===== src/rtl/keypad_scan.sv =====
`default_nettype none
// ============================================================================
// Module  : keypad_scan
// Brief   : 4x4 active-low matrix keypad scanner with tick-paced press/release
//           debounce, one-clock key_valid pulse and key_held level.
// Rev     : 1.0
// ============================================================================
module keypad_scan #(
    parameter int SCAN_DIV  = 49_999,
    parameter int DEB_TICKS = 20
) (
    input  logic       clk,
    input  logic       rstn,
    input  logic [3:0] col_in,
    output logic [3:0] row_out,
    output logic [3:0] key_code,
    output logic       key_valid,
    output logic       key_held
);

    localparam int DIV_W = (SCAN_DIV < 1) ? 1 : $clog2(SCAN_DIV + 1);
    localparam int CNT_W = (DEB_TICKS < 1) ? 1 : $clog2(DEB_TICKS + 1);

    localparam logic [DIV_W-1:0] c_DIV_TC   = DIV_W'(SCAN_DIV);
    localparam logic [CNT_W-1:0] c_DEB_MAX  = CNT_W'(DEB_TICKS);
    localparam logic [CNT_W-1:0] c_DEB_LAST = CNT_W'((DEB_TICKS < 1) ? 0 : DEB_TICKS - 1);

    typedef enum logic [1:0] {
        ST_IDLE  = 2'd0,
        ST_SCAN  = 2'd1,
        ST_DEB   = 2'd2,
        ST_PRESS = 2'd3
    } state_t;

    state_t           r_state;
    state_t           w_state_nxt;
    logic [DIV_W-1:0] r_div;
    logic             w_tick;
    logic [3:0]       r_col_meta;
    logic [3:0]       r_col_s;
    logic [1:0]       r_row;
    logic [1:0]       w_row_nxt;
    logic [1:0]       r_col;
    logic [1:0]       w_col_nxt;
    logic [3:0]       r_pat;
    logic [3:0]       w_pat_nxt;
    logic [CNT_W-1:0] r_deb_cnt;
    logic [CNT_W-1:0] w_deb_nxt;
    logic [CNT_W-1:0] r_rel_cnt;
    logic [CNT_W-1:0] w_rel_nxt;
    logic [3:0]       r_row_out;
    logic [3:0]       w_row_out_nxt;
    logic [3:0]       r_key_code;
    logic [3:0]       w_code_nxt;
    logic             r_key_valid;
    logic             w_valid_nxt;
    logic             r_key_held;
    logic             w_held_nxt;
    logic [2:0]       w_zeros;
    logic [1:0]       w_cidx;
    logic             w_single;

    assign w_tick = (r_div == c_DIV_TC);

    always_ff @(posedge clk or negedge rstn) begin
        if (!rstn) begin
            r_div <= '0;
        end else if (w_tick) begin
            r_div <= '0;
        end else begin
            r_div <= r_div + DIV_W'(1);
        end
    end

    // Columns idle high, so the synchronizer resets to "no key".
    always_ff @(posedge clk or negedge rstn) begin
        if (!rstn) begin
            r_col_meta <= 4'hF;
            r_col_s    <= 4'hF;
        end else begin
            r_col_meta <= col_in;
            r_col_s    <= r_col_meta;
        end
    end

    always_comb begin
        w_zeros = 3'd0;
        w_cidx  = 2'd0;
        for (int i = 0; i < 4; i++) begin
            if (!r_col_s[i]) begin
                w_zeros = w_zeros + 3'd1;
                w_cidx  = 2'(i);
            end
        end
    end

    assign w_single = (w_zeros == 3'd1);

    always_comb begin
        w_state_nxt = r_state;
        w_row_nxt   = r_row;
        w_col_nxt   = r_col;
        w_pat_nxt   = r_pat;
        w_deb_nxt   = r_deb_cnt;
        w_rel_nxt   = r_rel_cnt;
        w_code_nxt  = r_key_code;
        w_valid_nxt = 1'b0;

        if (w_tick) begin
            case (r_state)
                ST_IDLE: begin
                    if (r_col_s != 4'hF) begin
                        w_state_nxt = ST_SCAN;
                        w_row_nxt   = 2'd0;
                    end
                end
                ST_SCAN: begin
                    // Multi-column patterns fall through as "no key in this row".
                    if (w_single) begin
                        w_state_nxt = ST_DEB;
                        w_col_nxt   = w_cidx;
                        w_pat_nxt   = r_col_s;
                        w_deb_nxt   = CNT_W'(1);
                    end else if (r_row == 2'd3) begin
                        w_state_nxt = ST_IDLE;
                        w_row_nxt   = 2'd0;
                    end else begin
                        w_row_nxt   = r_row + 2'd1;
                    end
                end
                ST_DEB: begin
                    if (r_col_s == r_pat) begin
                        if (r_deb_cnt >= c_DEB_LAST) begin
                            w_state_nxt = ST_PRESS;
                            w_deb_nxt   = c_DEB_MAX;
                            w_rel_nxt   = '0;
                            w_code_nxt  = {r_row, r_col};
                            w_valid_nxt = 1'b1;
                        end else begin
                            w_deb_nxt   = r_deb_cnt + CNT_W'(1);
                        end
                    end else begin
                        w_state_nxt = ST_IDLE;
                        w_row_nxt   = 2'd0;
                        w_deb_nxt   = '0;
                    end
                end
                ST_PRESS: begin
                    if (r_col_s == 4'hF) begin
                        if (r_rel_cnt >= c_DEB_LAST) begin
                            w_state_nxt = ST_IDLE;
                            w_row_nxt   = 2'd0;
                            w_rel_nxt   = '0;
                            w_deb_nxt   = '0;
                        end else begin
                            w_rel_nxt   = r_rel_cnt + CNT_W'(1);
                        end
                    end else begin
                        w_rel_nxt = '0;
                    end
                end
                default: begin
                    w_state_nxt = ST_IDLE;
                end
            endcase
        end

        if (w_state_nxt == ST_IDLE) begin
            w_row_out_nxt = 4'b0000;
        end else begin
            w_row_out_nxt = ~(4'b0001 << w_row_nxt);
        end
        w_held_nxt = (w_state_nxt == ST_PRESS);
    end

    always_ff @(posedge clk or negedge rstn) begin
        if (!rstn) begin
            r_state     <= ST_IDLE;
            r_row       <= 2'd0;
            r_col       <= 2'd0;
            r_pat       <= 4'hF;
            r_deb_cnt   <= '0;
            r_rel_cnt   <= '0;
            r_row_out   <= 4'b0000;
            r_key_code  <= 4'h0;
            r_key_valid <= 1'b0;
            r_key_held  <= 1'b0;
        end else begin
            r_state     <= w_state_nxt;
            r_row       <= w_row_nxt;
            r_col       <= w_col_nxt;
            r_pat       <= w_pat_nxt;
            r_deb_cnt   <= w_deb_nxt;
            r_rel_cnt   <= w_rel_nxt;
            r_row_out   <= w_row_out_nxt;
            r_key_code  <= w_code_nxt;
            r_key_valid <= w_valid_nxt;
            r_key_held  <= w_held_nxt;
        end
    end

    assign row_out   = r_row_out;
    assign key_code  = r_key_code;
    assign key_valid = r_key_valid;
    assign key_held  = r_key_held;

endmodule
`default_nettype wire

===== config.mk =====
export PLATFORM = ihp-sg13g2
export DESIGN_NAME = keypad_scan
export DESIGN_NICKNAME = d
export VERILOG_FILES = /design/src/rtl/keypad_scan.sv
export SDC_FILE = /design/constraint.sdc
export NUM_CORES = 1
export LEC_CHECK = 0
export ABC_AREA = 1
export CAP_MARGIN = 20
export CORE_MARGIN = 20
export CORE_UTILIZATION = 28
export CTS_BUF_LIST = sg13g2_buf_4 sg13g2_buf_8 sg13g2_buf_16
export DETAILED_ROUTE_END_ITERATION = 10
export DONT_BUFFER_PORTS = 1
export PLACE_DENSITY = 0.54
export REMOVE_ABC_BUFFERS = 1
export SLEW_MARGIN = 20
export SYNTH_ARGS = -nofsm -noshare
export SYNTH_HDL_FRONTEND = slang
export SYNTH_SLANG_ARGS = --single-unit

===== constraint.sdc =====
create_clock -name clk -period 1.51 [get_ports clk]
set_clock_uncertainty 0.1 [all_clocks]
set_input_delay 0.0755 -clock clk [delete_from_list [all_inputs] [get_ports clk]]
set_output_delay 0.0755 -clock clk [all_outputs]
set_load 0.02 [all_outputs]

* Word level (Yosys, flattened, before mapping)
Cells that the tools add are included. W data, S select, Z words.
Storage, ports and cells: input bits 6, logic and storage cells 88, output and inout bits 10, register bits 54
Cells by class: magnitude comparators 2, bitwise gates (word level) 1, equality and inequality tests 15, muxes and demuxes 41, reductions and logical operators 8, add/subtract/negate cells 7, shift-type cells 1
Operator list (count):
- $mux W5 | 9
- $mux W2 | 17
- $add A16 B1 Y16 const B | 1
- $eq A16 B16 Y1 const B | 1
- $mux W16 | 1
- $pmux W2 S4 | 2
- $pmux W5 S3 | 1
- $add A5 B1 Y5 const B | 2
- $ge A5 B5 Y1 const B | 2
- $ne A2 B2 Y1 const B | 5
- $pmux W5 S2 | 1
- $add A3 B1 Y3 const B | 3
- $mux W3 | 3
- $eq A2 B2 Y1 const B | 4
- $reduce_and A4 Y1 | 2
- $mux W1 | 6
- $reduce_and A5 Y1 | 1
- $eq A4 B4 Y1 | 1
- $eq A4 B4 Y1 const B | 1
- $logic_not A2 Y1 | 2
- $mux W4 | 1
- $ne A4 B4 Y1 const B | 1
- $not A4 Y4 | 1
- $shl A1 B2 Y4 const A | 1
- other kinds (6) | 6

* Logic depth before layout (Yosys ltp)
Gate-level depths: netlist (run 1).
depth after elaboration 14, gate-level depth with buffers 12, depth with buffers taken out 12

* Least setup slack after synthesis (run 1)
Ideal clock, no wire load.
path kind reg2reg, start register r_div[0], end register r_div[15], path buffers 0, data arrival time 1216 ps, slack 77 ps, stages on the path, launching flop included 11, cells stage by stage dfrbpq_1 nand2_2 nor3_2 nand3_1 nor3_2 nand3_1 nor3_2 nand3_1 inv_2 nand2b_2 nand2_2
On the way: cells in the longest elaborated chain, start to end 2
Ends and longest elaborated chain:
- start, declared | line 37 | logic [DIV_W-1:0] r_div;
- start signal, assigned | line 71 | r_div <= r_div + DIV_W'(1);
- $add A16 B1 Y16 / $eq A16 B16 Y1 (equally long branches) | line 71, 63
- $mux W16 * | line 68 | end else if (w_tick) begin
Mark *: on every way between the ends. The rest lies on a longest branch, timed or not. A chain may end at the register's enable or synchronous reset.

* Worst setup path after layout (run 1)
start register r_div[1], end register r_key_held, in the netlist key_held
On the way: cells in the longest elaborated chain, start to end 3
Ends and longest elaborated chain:
- $eq A16 B16 Y1 | line 63 | assign w_tick = (r_div == c_DIV_TC);
- $mux W2 | line 109 | if (w_tick) begin
- net w_state_nxt[0] | line 36 | state_t w_state_nxt;
- $eq A2 B2 Y1 | line 173 | w_held_nxt = (w_state_nxt == ST_PRESS);
- net w_held_nxt | line 58 | logic w_held_nxt;
- end signal, assigned | line 198 | r_key_held <= w_held_nxt;
- end, declared | line 57 | logic r_key_held;
The timed path passes the listed nets, and every way through them passes these cells.

==> impl_results.md, run 1 <==
- Initial Utilization: 0.296
- Grt Metal2 use: 0.0758
- GRT overflow: 0
- Largest net degree at the start of global routing: 55
- YS warnings: 1
- Final hold vios: 0
- Share of layout cells above drive strength 1: 0.150
- FF/Latch Area: 2650 sq um
- Failing checks: fanout limit
- Seq/Total Area, Yosys: 0.584
- Post-DP Area: 4670 sq um
- Max Buffers Root-to-Sink: 2
- Top cell family by delay on the critical path: simple AND/OR/NAND/NOR gates
- Synth Register Bits: 54
- Critical path capture point type: flop
- CTS H-tree depth: 3
- Worst Hold Class: reg -> reg
- Final hold slack: 0.0953 ns
- Initial drt markers: 77
- Final #Nets: 340
- Share of power burned in combinational logic: 0.018
- Initial antenna violation count: 0
- Post-Syn Area: 4530 sq um
- Routability cong.: 0.475
- Fmax: 0.674 GHz
- Root buf cell: buf_4
- N_diodes: 0
- Relative slew slack: 0.922
- Critical path cell sequence: nand2_2 > nor3_2 > buf_1 > inv_2 > nor4_2 > buf_2 > inv_4 > nor2_2 > inv_1 > o21ai_1 > buf_1 > and2_1
- Cell variety after synth: 25
- Multi-input gate area: 1670 sq um
- DP HPWL: 4630 um
- Max-Cap Viols: 0
- Core box area: 15300 sq um
- First-pass GRT wire length: 10800 um
- Flop pwr share: 0.772
- CTS tree: done
- Post-synthesis cell count: 275
- Clock latency at the later pin of the worst-skew pair: 0.24 ns
- Area Overhead vs Synth: 14.6%
- Via count: 1846
- Ys flop type: dfrbpq_1
- WP buf/inv: 6
- Metal3 usage: 0.0619
- Worst VDD drop: 4.46 mV
- Sw frac: 0.132
- Startpoint Class: flop
- Clock group share of total power: 0.210
- Final WS setup: 0.0269 ns
- Min cycle time layout: 1.48 ns
- Die Y: 167 um
- Most common cell after layout, fill and taps aside: dfrbpq_1
- Tap Count: 0
- Critical path data arrival time: 1.50 ns
- CP Data Required Time: 1.53 ns
- Drt pass-1 iters: 4
- Unrepaired setup endpoints after global routing: yes
- CTS sink cnt: 54
- CTS buffer count: 9
- Most used cell, CP: buf_1
- Routed wire length: 6660 um
- Top Usage Layer GRT: Metal2
- Mean number of vias per cell: 5.53
- Syn_area_per_cell: 16.5 sq um
- Die width: 167 um
- IO Pins: 16
- R2R setup slack: 0.03 ns
- Port bufs: 0
- Total GRT Usage: 0.0341
- Drt wl/cell: 19.9 um
- Max FO, Critical Path: 4
- Row cnt: 32
- Internal: 2.16 mW
- Pre-CTS setup slack: -0.0172 ns
- Psw: 0.329 mW
- Die Area: 28000 sq um
- Max stage delay on crit path: 0.20 ns
- Part of the cycle the worst path needs: 0.982
- Routed Antenna Nets: 0
- Crit Path Category: reg -> reg
- Worst-path clk slew: 0.05 ns
- # setup viols final: 0
- Vias in the first global route: 1970
- Filler cells: 1015
- Crit-path slowest cell: dfrbpq_2
- Leakage power: 650 nW
- Max-fanout violation count: 1
- Commonest non-fill, non-tap cells in the layout: dfrbpq_1 (49), inv_1 (47), buf_1 (38)
- Slew @ Worst Pin: 0.194 ns
- GR Util Metal4: 0
- Pwr dens: 480 nW/um^2
- Finished Cell Area: 5190 sq um
- Status: finished with violations
- Detailed-route DRC error count: 0
- Max Slew Vio Count: 0
synth_stat cells, drive strengths merged, types with 4 or more instances:
| library cell | count | share of area |
|---|---|---|
| dfrbpq | 54 | 0.58 |
| inv | 51 | 0.062 |
| nor2 | 39 | 0.065 |
| nand2 | 35 | 0.058 |
| o21ai | 19 | 0.038 |
| nand3 | 13 | 0.026 |
| a21oi | 12 | 0.024 |
| nor3 | 12 | 0.029 |
| xnor2 | 9 | 0.029 |
| nor2b | 6 | 0.012 |
| mux2 | 5 | 0.020 |
| and2 | 4 | 0.0080 |
| nand2b | 4 | 0.0092 |
| nand4 | 4 | 0.0096 |
metal layers:
layer	routed length, um	vias to the layer above	share of wire
Metal5	6	-	0.00090
Metal4	61	4	0.0092
Metal3	3110	22	0.47
Metal2	3480	783	0.52
Metal1	-	1037	-
logic make-up (layout without fill, tap and decap cells):
family	after synthesis	in the layout	synth area share
multiplexers	5	5	0.0200
XOR/XNOR	10	10	0.0320
AO/OA/AOI/OAI	34	34	0.0697
AND/OR/NAND/NOR	121	121	0.232
buffers and inverters	51	110	0.0625
flip-flops	54	54	0.584
flip-flops by register name (all words and copies together), names as in the netlist:
| register | cells |
|---|---|
| r_div | 16 |
| r_state | 2 |
| r_pat | 4 |
| row_out | 4 |
| key_held | 1 |
| r_rel_cnt | 5 |
| r_row | 2 |
| r_col_s | 4 |
| r_col_meta | 4 |
| r_deb_cnt | 5 |
| key_valid | 1 |
| key_code | 4 |
| r_col | 2 |
per-stage QoR:
| stage | util | setup TNS, ns | power, mW | std cells |
|---|---|---|---|---|
| 2_1_floorplan | - | 0 | 1.96 | 275 |
| 3_3_place_gp | 0.305 | 0 | 1.96 | 294 |
| 3_5_place_dp | 0.305 | -0.0500 | 1.96 | 294 |
| 4_1_cts | 0.319 | 0 | 2.49 | 311 |
| 5_1_grt | 0.339 | -0.283 | 2.56 | 334 |
| 6_report | 0.339 | 0 | 2.49 | 334 |
final timing paths:
kind                               start  cells after the start             to
hold reg to reg            r_col_meta[2]                      0     r_col_s[2]
hold / removal             r_col_meta[2]                      0     r_col_s[2]
max in group asynchronous           rstn                      2     row_out[1]
setup / recovery                r_div[1]                     12       key_held
min in group asynchronous           rstn                      2  r_col_meta[3]
setup reg to reg                r_div[1]                     12       key_held
area by class of cell:
cell class                 count  area share
inverter                      51      0.0563
clock buffer                   9      0.0252
multi-input combinational    170       0.321
clock inverter                 2     0.00210
sequential                    54       0.511
timing repair buffer          48      0.0846
power groups by stage:
stage	clock network, mW	logic (mW)	registers (mW)
after floorplan	0	0.00920	1.95
after global placement	0	0.0122	1.95
after detailed placement	0	0.0126	1.95
after CTS	0.548	0.0188	1.92
after global routing	0.595	0.0485	1.92
final	0.523	0.0441	1.92
worst register-to-register path, stage delays in order (launching register included):
cell      delay (ns)
dfrbpq_2        0.20
nand2_2         0.06
nor3_2          0.13
buf_1           0.11
inv_2           0.04
nor4_2          0.13
buf_2           0.13
inv_4           0.04
nor2_2          0.07
inv_1           0.04
o21ai_1         0.13
buf_1           0.11
and2_1          0.08
repair_timing:
action                     in CTS  in global routing
hold buffers                    4                  2
setup buffers                   2                 21
setup endpoints to repair       4                 28
gates resized for setup         0                 25
pin swaps                       1                 23
hold endpoints to repair       58                 54
(Power assumes the default switching activity.)
==> inputs of run 2 (changes only) <==
PLACE_DENSITY = 0.53   (was 0.54)
clock period = 1.45 ns   (was 1.51 ns; I/O delays follow)
==> impl_results.md, run 2 (synthesis results as in run 1) <==
- HP Start: r_col_meta[3] (was r_col_meta[2])
- # setup viols final: 5 (was 0)
- Post-route non-filler standard cell count: 336 (was 334)
- GRT overflow: 0 (unchanged)
- Initial Utilization: 0.296 (unchanged)
- Leakage power: 648 nW (was 650 nW)
- Startpoint Class: flop (unchanged)
- Final hold slack: 0.0949 ns (was 0.0953 ns)
- WHS Path Cells: 0 (unchanged)
- Worst VDD drop: 5.33 mV (was 4.46 mV)
- Largest registers: r_div (16), r_deb_cnt (5), r_rel_cnt (5) (unchanged)
- Max Buffers Root-to-Sink: 2 (unchanged)
- Final hold vios: 0 (unchanged)
- Final #Nets: 342 (was 340)
- Unrepaired setup endpoints after global routing: yes (unchanged)
- Pwr dens: 496 nW/um^2 (was 480 nW/um^2)
- Root buf cell: buf_4 (unchanged)
- Via count: 1867 (was 1846)
- N_diodes: 0 (unchanged)
- CTS tree: done (unchanged)
- Status: finished with violations (unchanged)
- Drt pass-1 iters: 6 (was 4)
- CTS H-tree depth: 3 (unchanged)
- Max-Cap Viols: 0 (unchanged)
- Worst R2R Start: r_div[1] (unchanged)
- Tap Count: 0 (unchanged)
- Multi-input gate area: 1660 sq um (was 1670 sq um)
- Most common cell after layout, fill and taps aside: dfrbpq_1 (unchanged)
- Relative slew slack: 0.916 (was 0.922)
- Initial drt markers: 25 (was 77)
- Grt Metal2 use: 0.0778 (was 0.0758)
- Reg2Reg Depth: 12 (unchanged)
- IO Pins: 16 (unchanged)
- Routed wire length: 6670 um (was 6660 um)
- Initial antenna violation count: 0 (unchanged)
- Die Area: 28000 sq um (unchanged)
- CP Data Required Time: 1.48 ns (was 1.53 ns)
- Crit Path Category: reg -> reg (unchanged)
- Area Overhead vs Synth: 15.3% (was 14.6%)
- Max-fanout violation count: 1 (unchanged)
- Metal3 usage: 0.0582 (was 0.0619)
- Routability cong.: 0.471 (was 0.475)
- DP HPWL: 4620 um (was 4630 um)
- Core box area: 15300 sq um (unchanged)
- Max FFs per register: 16 (unchanged)
- Biggest register: r_div (unchanged)
- Filler cells: 1015 (unchanged)
- Detailed-route DRC error count: 0 (unchanged)
- FF/Latch Area: 2650 sq um (unchanged)
- Worst-path clk slew: 0.05 ns (about the same)
- Fmax: 0.667 GHz (was 0.674 GHz)
- Largest net degree at the start of global routing: 55 (unchanged)
- Max Slew Vio Count: 0 (unchanged)
- Share of layout cells above drive strength 1: 0.176 (was 0.150)
- Min cycle time layout: 1.50 ns (was 1.48 ns)
- Max FO, Critical Path: 4 (unchanged)
- Placed Cells: 301 (was 294)
- RR Endpoint: row_out[2] (was key_held)
- Part of the cycle the worst path needs: 1.03 (was 0.982)
- Total GRT Usage: 0.0335 (was 0.0341)
- GR Util Metal4: 0 (unchanged)
- Critical path capture point type: flop (unchanged)
- Slew @ Worst Pin: 0.210 ns (was 0.194 ns)
- Die Y: 167 um (unchanged)
- Drt wl/cell: 19.8 um (was 19.9 um)
- Mean number of vias per cell: 5.56 (was 5.53)
- Row cnt: 32 (unchanged)
- Worst Hold Class: reg -> reg (unchanged)
- Failing checks: fanout limit, setup timing (was fanout limit)
- CTS buffer count: 9 (unchanged)
- Hold EP: r_col_s[3] (was r_col_s[2])
- R2R setup slack: -0.05 ns (was 0.03 ns)
- First-pass GRT wire length: 10500 um (was 10800 um)
- Die width: 167 um (unchanged)
- CTS sink cnt: 54 (unchanged)
- Routed Antenna Nets: 0 (unchanged)
- Port bufs: 0 (unchanged)
- Vias in the first global route: 1935 (was 1970)
- Clock latency at the later pin of the worst-skew pair: 0.25 ns (was 0.24 ns)
- Commonest non-fill, non-tap cells in the layout: dfrbpq_1 (49), inv_1 (45), buf_1 (35) (was dfrbpq_1 (49), inv_1 (47), buf_1 (38))
- Final WS setup: -0.0482 ns (was 0.0269 ns)
- Worst setup path start: r_div[1] (unchanged)
- Top Usage Layer GRT: Metal2 (unchanged)
- Critical path data arrival time: 1.53 ns (was 1.50 ns)
## run 2: per-stage QoR
| stage | setup WS (ns) | utilization | cell area (sq um) | setup TNS, ns | power, mW |
|---|---|---|---|---|---|
| 2_1_floorplan | 0.0169 | - | 4530 | 0 | 2.04 |
| 3_3_place_gp | -0.0229 | 0.308 | 4720 | -0.0566 | 2.04 |
| 3_5_place_dp | -0.0343 | 0.308 | 4720 | -0.228 | 2.04 |
| 4_1_cts | -0.0161 | 0.324 | 4970 | -0.0161 | 2.59 |
| 5_1_grt | -0.162 | 0.341 | 5220 | -2.02 | 2.66 |
| 6_report | -0.0482 | 0.341 | 5220 | -0.153 | 2.59 |
## run 2: worst max-delay path, stage by stage (launching register included)
cell,delay (ns)
dfrbpq_2,0.20
nand2_2,0.06
nor3_2,0.12
buf_2,0.11
nand2_2,0.05
nor4_2,0.18
nand3_1,0.13
buf_4,0.11
nor3_2,0.08
nor2_2,0.07
buf_1,0.07
nor2_1,0.06
nor2_1,0.04
## run 2: worst max path at each step
stage	end	slack, ns	cells past startpoint
final	row_out[2]	-0.05	12
after global routing	row_out[2]	-0.16	11
after CTS	r_div[15]	-0.02	11
after detailed placement	r_rel_cnt[4]	-0.03	10
after global placement	r_div[15]	-0.02	11
after floorplan	r_div[15]	0.02	10
## run 2: power breakdown
group | switching (mW) | internal [mW]
Clock | 0.310 | 0.233
Combinational | 0.0270 | 0.0184
Sequential | 0.00409 | 2.00
Total | 0.341 | 2.25
## run 2: what timing repair did
action | 4_1_cts | 5_1_grt
endpoints found under the setup margin | 14 | 28
endpoints found under the hold margin | 58 | 54
pin swaps | 2 | 24
hold buffers | 4 | 2
resized for setup | 6 | 26
setup buffers | 4 | 15
## run 2: cell type report
class | count | share of cell area
Sequential cell | 54 | 0.508
Timing Repair Buffer | 50 | 0.0896
Clock buffer | 9 | 0.0250
Clock inverter | 2 | 0.00208
Inverter | 51 | 0.0566
Multi-Input combinational cell | 170 | 0.318
## run 2: routing by layer
layer	vias up	wire length [um]
Metal3	15	3030
Metal5	-	0
Metal1	1037	-
Metal2	815	3580
Metal4	0	49
==> inputs of run 3 (changes only) <==
CORE_UTILIZATION = 61   (was 28)
PLACE_DENSITY = 0.91   (was 0.53)
==> impl_results.md, run 3 (synthesis results as in run 1) <==
- GRT overflow: 0 (unchanged)
- Die Area: 15900 sq um (was 28000 sq um)
- Status: finished with violations (unchanged)
- CP Data Required Time: 1.44 ns (was 1.48 ns)
- Initial drt markers: 143 (was 25)
- Final #Nets: 342 (unchanged)
- Clock group share of total power: 0.205 (was 0.209)
- Largest net degree at the start of global routing: 55 (unchanged)
- Vias in the first global route: 1861 (was 1935)
- Root buf cell: buf_4 (unchanged)
- Worst-path clk slew: 0.05 ns (about the same)
- Row cnt: 22 (was 32)
- Critical path capture point type: flop (unchanged)
- Max-fanout violation count: 1 (unchanged)
- CTS tree: done (unchanged)
- Psw: 0.328 mW (was 0.341 mW)
- CTS buffer count: 9 (unchanged)
- Sw frac: 0.127 (was 0.131)
- N_diodes: 0 (unchanged)
- # setup viols final: 10 (was 5)
- Fmax: 0.663 GHz (was 0.667 GHz)
- Clock latency at the later pin of the worst-skew pair: 0.23 ns (was 0.25 ns)
- Crit Path Category: reg -> reg (unchanged)
- Max FFs per register: 16 (unchanged)
- Final hold vios: 0 (unchanged)
- Die width: 126 um (was 167 um)
- Part of the cycle the worst path needs: 1.04 (was 1.03)
- Share of layout cells above drive strength 1: 0.146 (was 0.176)
- Filler cells: 299 (was 1015)
- TNS Setup: -0.330 ns (was -0.153 ns)
- Routed wire length: 7660 um (was 6670 um)
- Critical path data arrival time: 1.50 ns (was 1.53 ns)
- Final hold slack: 0.0980 ns (was 0.0949 ns)
- Pwr dens: 498 nW/um^2 (was 496 nW/um^2)
- Share of power burned in combinational logic: 0.018 (about the same)
- Area Overhead vs Synth: 14.5% (was 15.3%)
- CTS H-tree depth: 3 (unchanged)
- Worst VDD drop: 5.05 mV (was 5.33 mV)
- Relative slew slack: 0.911 (was 0.916)
- Largest registers: r_div (16), r_deb_cnt (5), r_rel_cnt (5) (unchanged)
- Min cycle time layout: 1.51 ns (was 1.50 ns)
- Flop pwr share: 0.777 (was 0.773)
- Max FO, Critical Path: 4 (unchanged)
- Internal: 2.25 mW (about the same)
- Initial Utilization: 0.634 (was 0.296)
- Commonest non-fill, non-tap cells in the layout: dfrbpq_1 (49), inv_1 (45), buf_1 (38) (was dfrbpq_1 (49), inv_1 (45), buf_1 (35))
- Pre-CTS setup slack: -0.0488 ns (was -0.0343 ns)
- Via count: 2038 (was 1867)
- Tap Count: 0 (unchanged)
- Max Slew Vio Count: 0 (unchanged)
- Drt wl/cell: 22.8 um (was 19.8 um)
- Detailed-route DRC error count: 0 (unchanged)
- First-pass GRT wire length: 10600 um (was 10500 um)
- Port bufs: 0 (unchanged)
- Initial antenna violation count: 0 (unchanged)
- Most common cell after layout, fill and taps aside: dfrbpq_1 (unchanged)
- IO Pins: 16 (unchanged)
- Die Y: 126 um (was 167 um)
- Worst Hold Class: reg -> reg (unchanged)
- CTS sink cnt: 54 (unchanged)
- Startpoint Class: flop (unchanged)
- Core box area: 7150 sq um (was 15300 sq um)
- Drt pass-1 iters: 4 (was 6)
- Leakage power: 154 nW (was 648 nW)
- Routability cong.: 0.488 (was 0.471)
- Biggest register: r_div (unchanged)
- Max Buffers Root-to-Sink: 2 (unchanged)
- Total GRT Usage: 0.0588 (was 0.0335)
- Routed Antenna Nets: 0 (unchanged)
- Failing checks: fanout limit, setup timing (unchanged)
- DP HPWL: 4990 um (was 4620 um)
- R2R setup slack: -0.06 ns (was -0.05 ns)
- Max-Cap Viols: 0 (unchanged)
- Tot Pwr: 2.58 mW (was 2.59 mW)
- Unrepaired setup endpoints after global routing: yes (unchanged)
- Slew @ Worst Pin: 0.223 ns (was 0.210 ns)
- Final WS setup: -0.0586 ns (was -0.0482 ns)
- Mean number of vias per cell: 6.07 (was 5.56)
-- run 3: worst max-delay path, stage by stage (launching register included) --
cell      delay, ns
dfrbpq_2       0.21
nor2_2         0.09
nand3_1        0.18
o21ai_1        0.22
buf_2          0.14
nand3_1        0.08
nor2_2         0.13
a21oi_1        0.11
a21oi_1        0.10
-- run 3: power by group through the flow --
stage	Combinational [mW]	Sequential [mW]	Clock [mW]
after CTS	0.0195	2.00	0.541
after global routing	0.0504	2.00	0.589
final	0.0465	2.01	0.528
after global placement	0.0114	2.03	0
after floorplan	0.00958	2.03	0
after detailed placement	0.0127	2.03	0
-- run 3: final cells by class --
| class | count | area (sq um) | area share |
|---|---|---|---|
| clock buffer | 9 | 131 | 0.0252 |
| clock inverter | 2 | 10.9 | 0.00210 |
| inverter | 51 | 296 | 0.0570 |
| multi-input combinational | 170 | 1640 | 0.316 |
| sequential | 54 | 2650 | 0.512 |
| timing repair buffer | 50 | 457 | 0.0882 |
-- run 3: metrics by stage --
stage	std cells	utilization	instance area, sq um
floorplan	275	-	4530
global placement	297	0.656	4690
detailed placement	297	0.656	4690
CTS	314	0.689	4920
global route	336	0.726	5190
finish	336	0.726	5190
-- run 3: path summary, 6_finish.rpt --
check	startpoint	endpoint	cells after the start
max in group asynchronous	rstn	r_col_meta[3]	2
worst min register to register	r_col_meta[2]	r_col_s[2]	0
worst max-delay path	r_col_s[2]	r_deb_cnt[1]	8
min in group asynchronous	rstn	r_div[7]	2
worst min-delay path	r_col_meta[2]	r_col_s[2]	0
worst max register to register	r_col_s[2]	r_deb_cnt[1]	8
-- run 3: per-layer routing --
| layer | wire (um) | global-route usage |
|---|---|---|
| Metal2 | 4380 | 0.164 |
| Metal3 | 2760 | 0.0822 |
| Metal4 | 509 | 0 |
| Metal5 | 11 | 0 |
-- run 3: what timing repair did --
item,CTS,global route
endpoints found under the setup margin,13,30
hold endpoints to repair,58,54
pin swaps,4,27
setup buffers,2,21
hold buffers,4,2
resized for setup,3,21
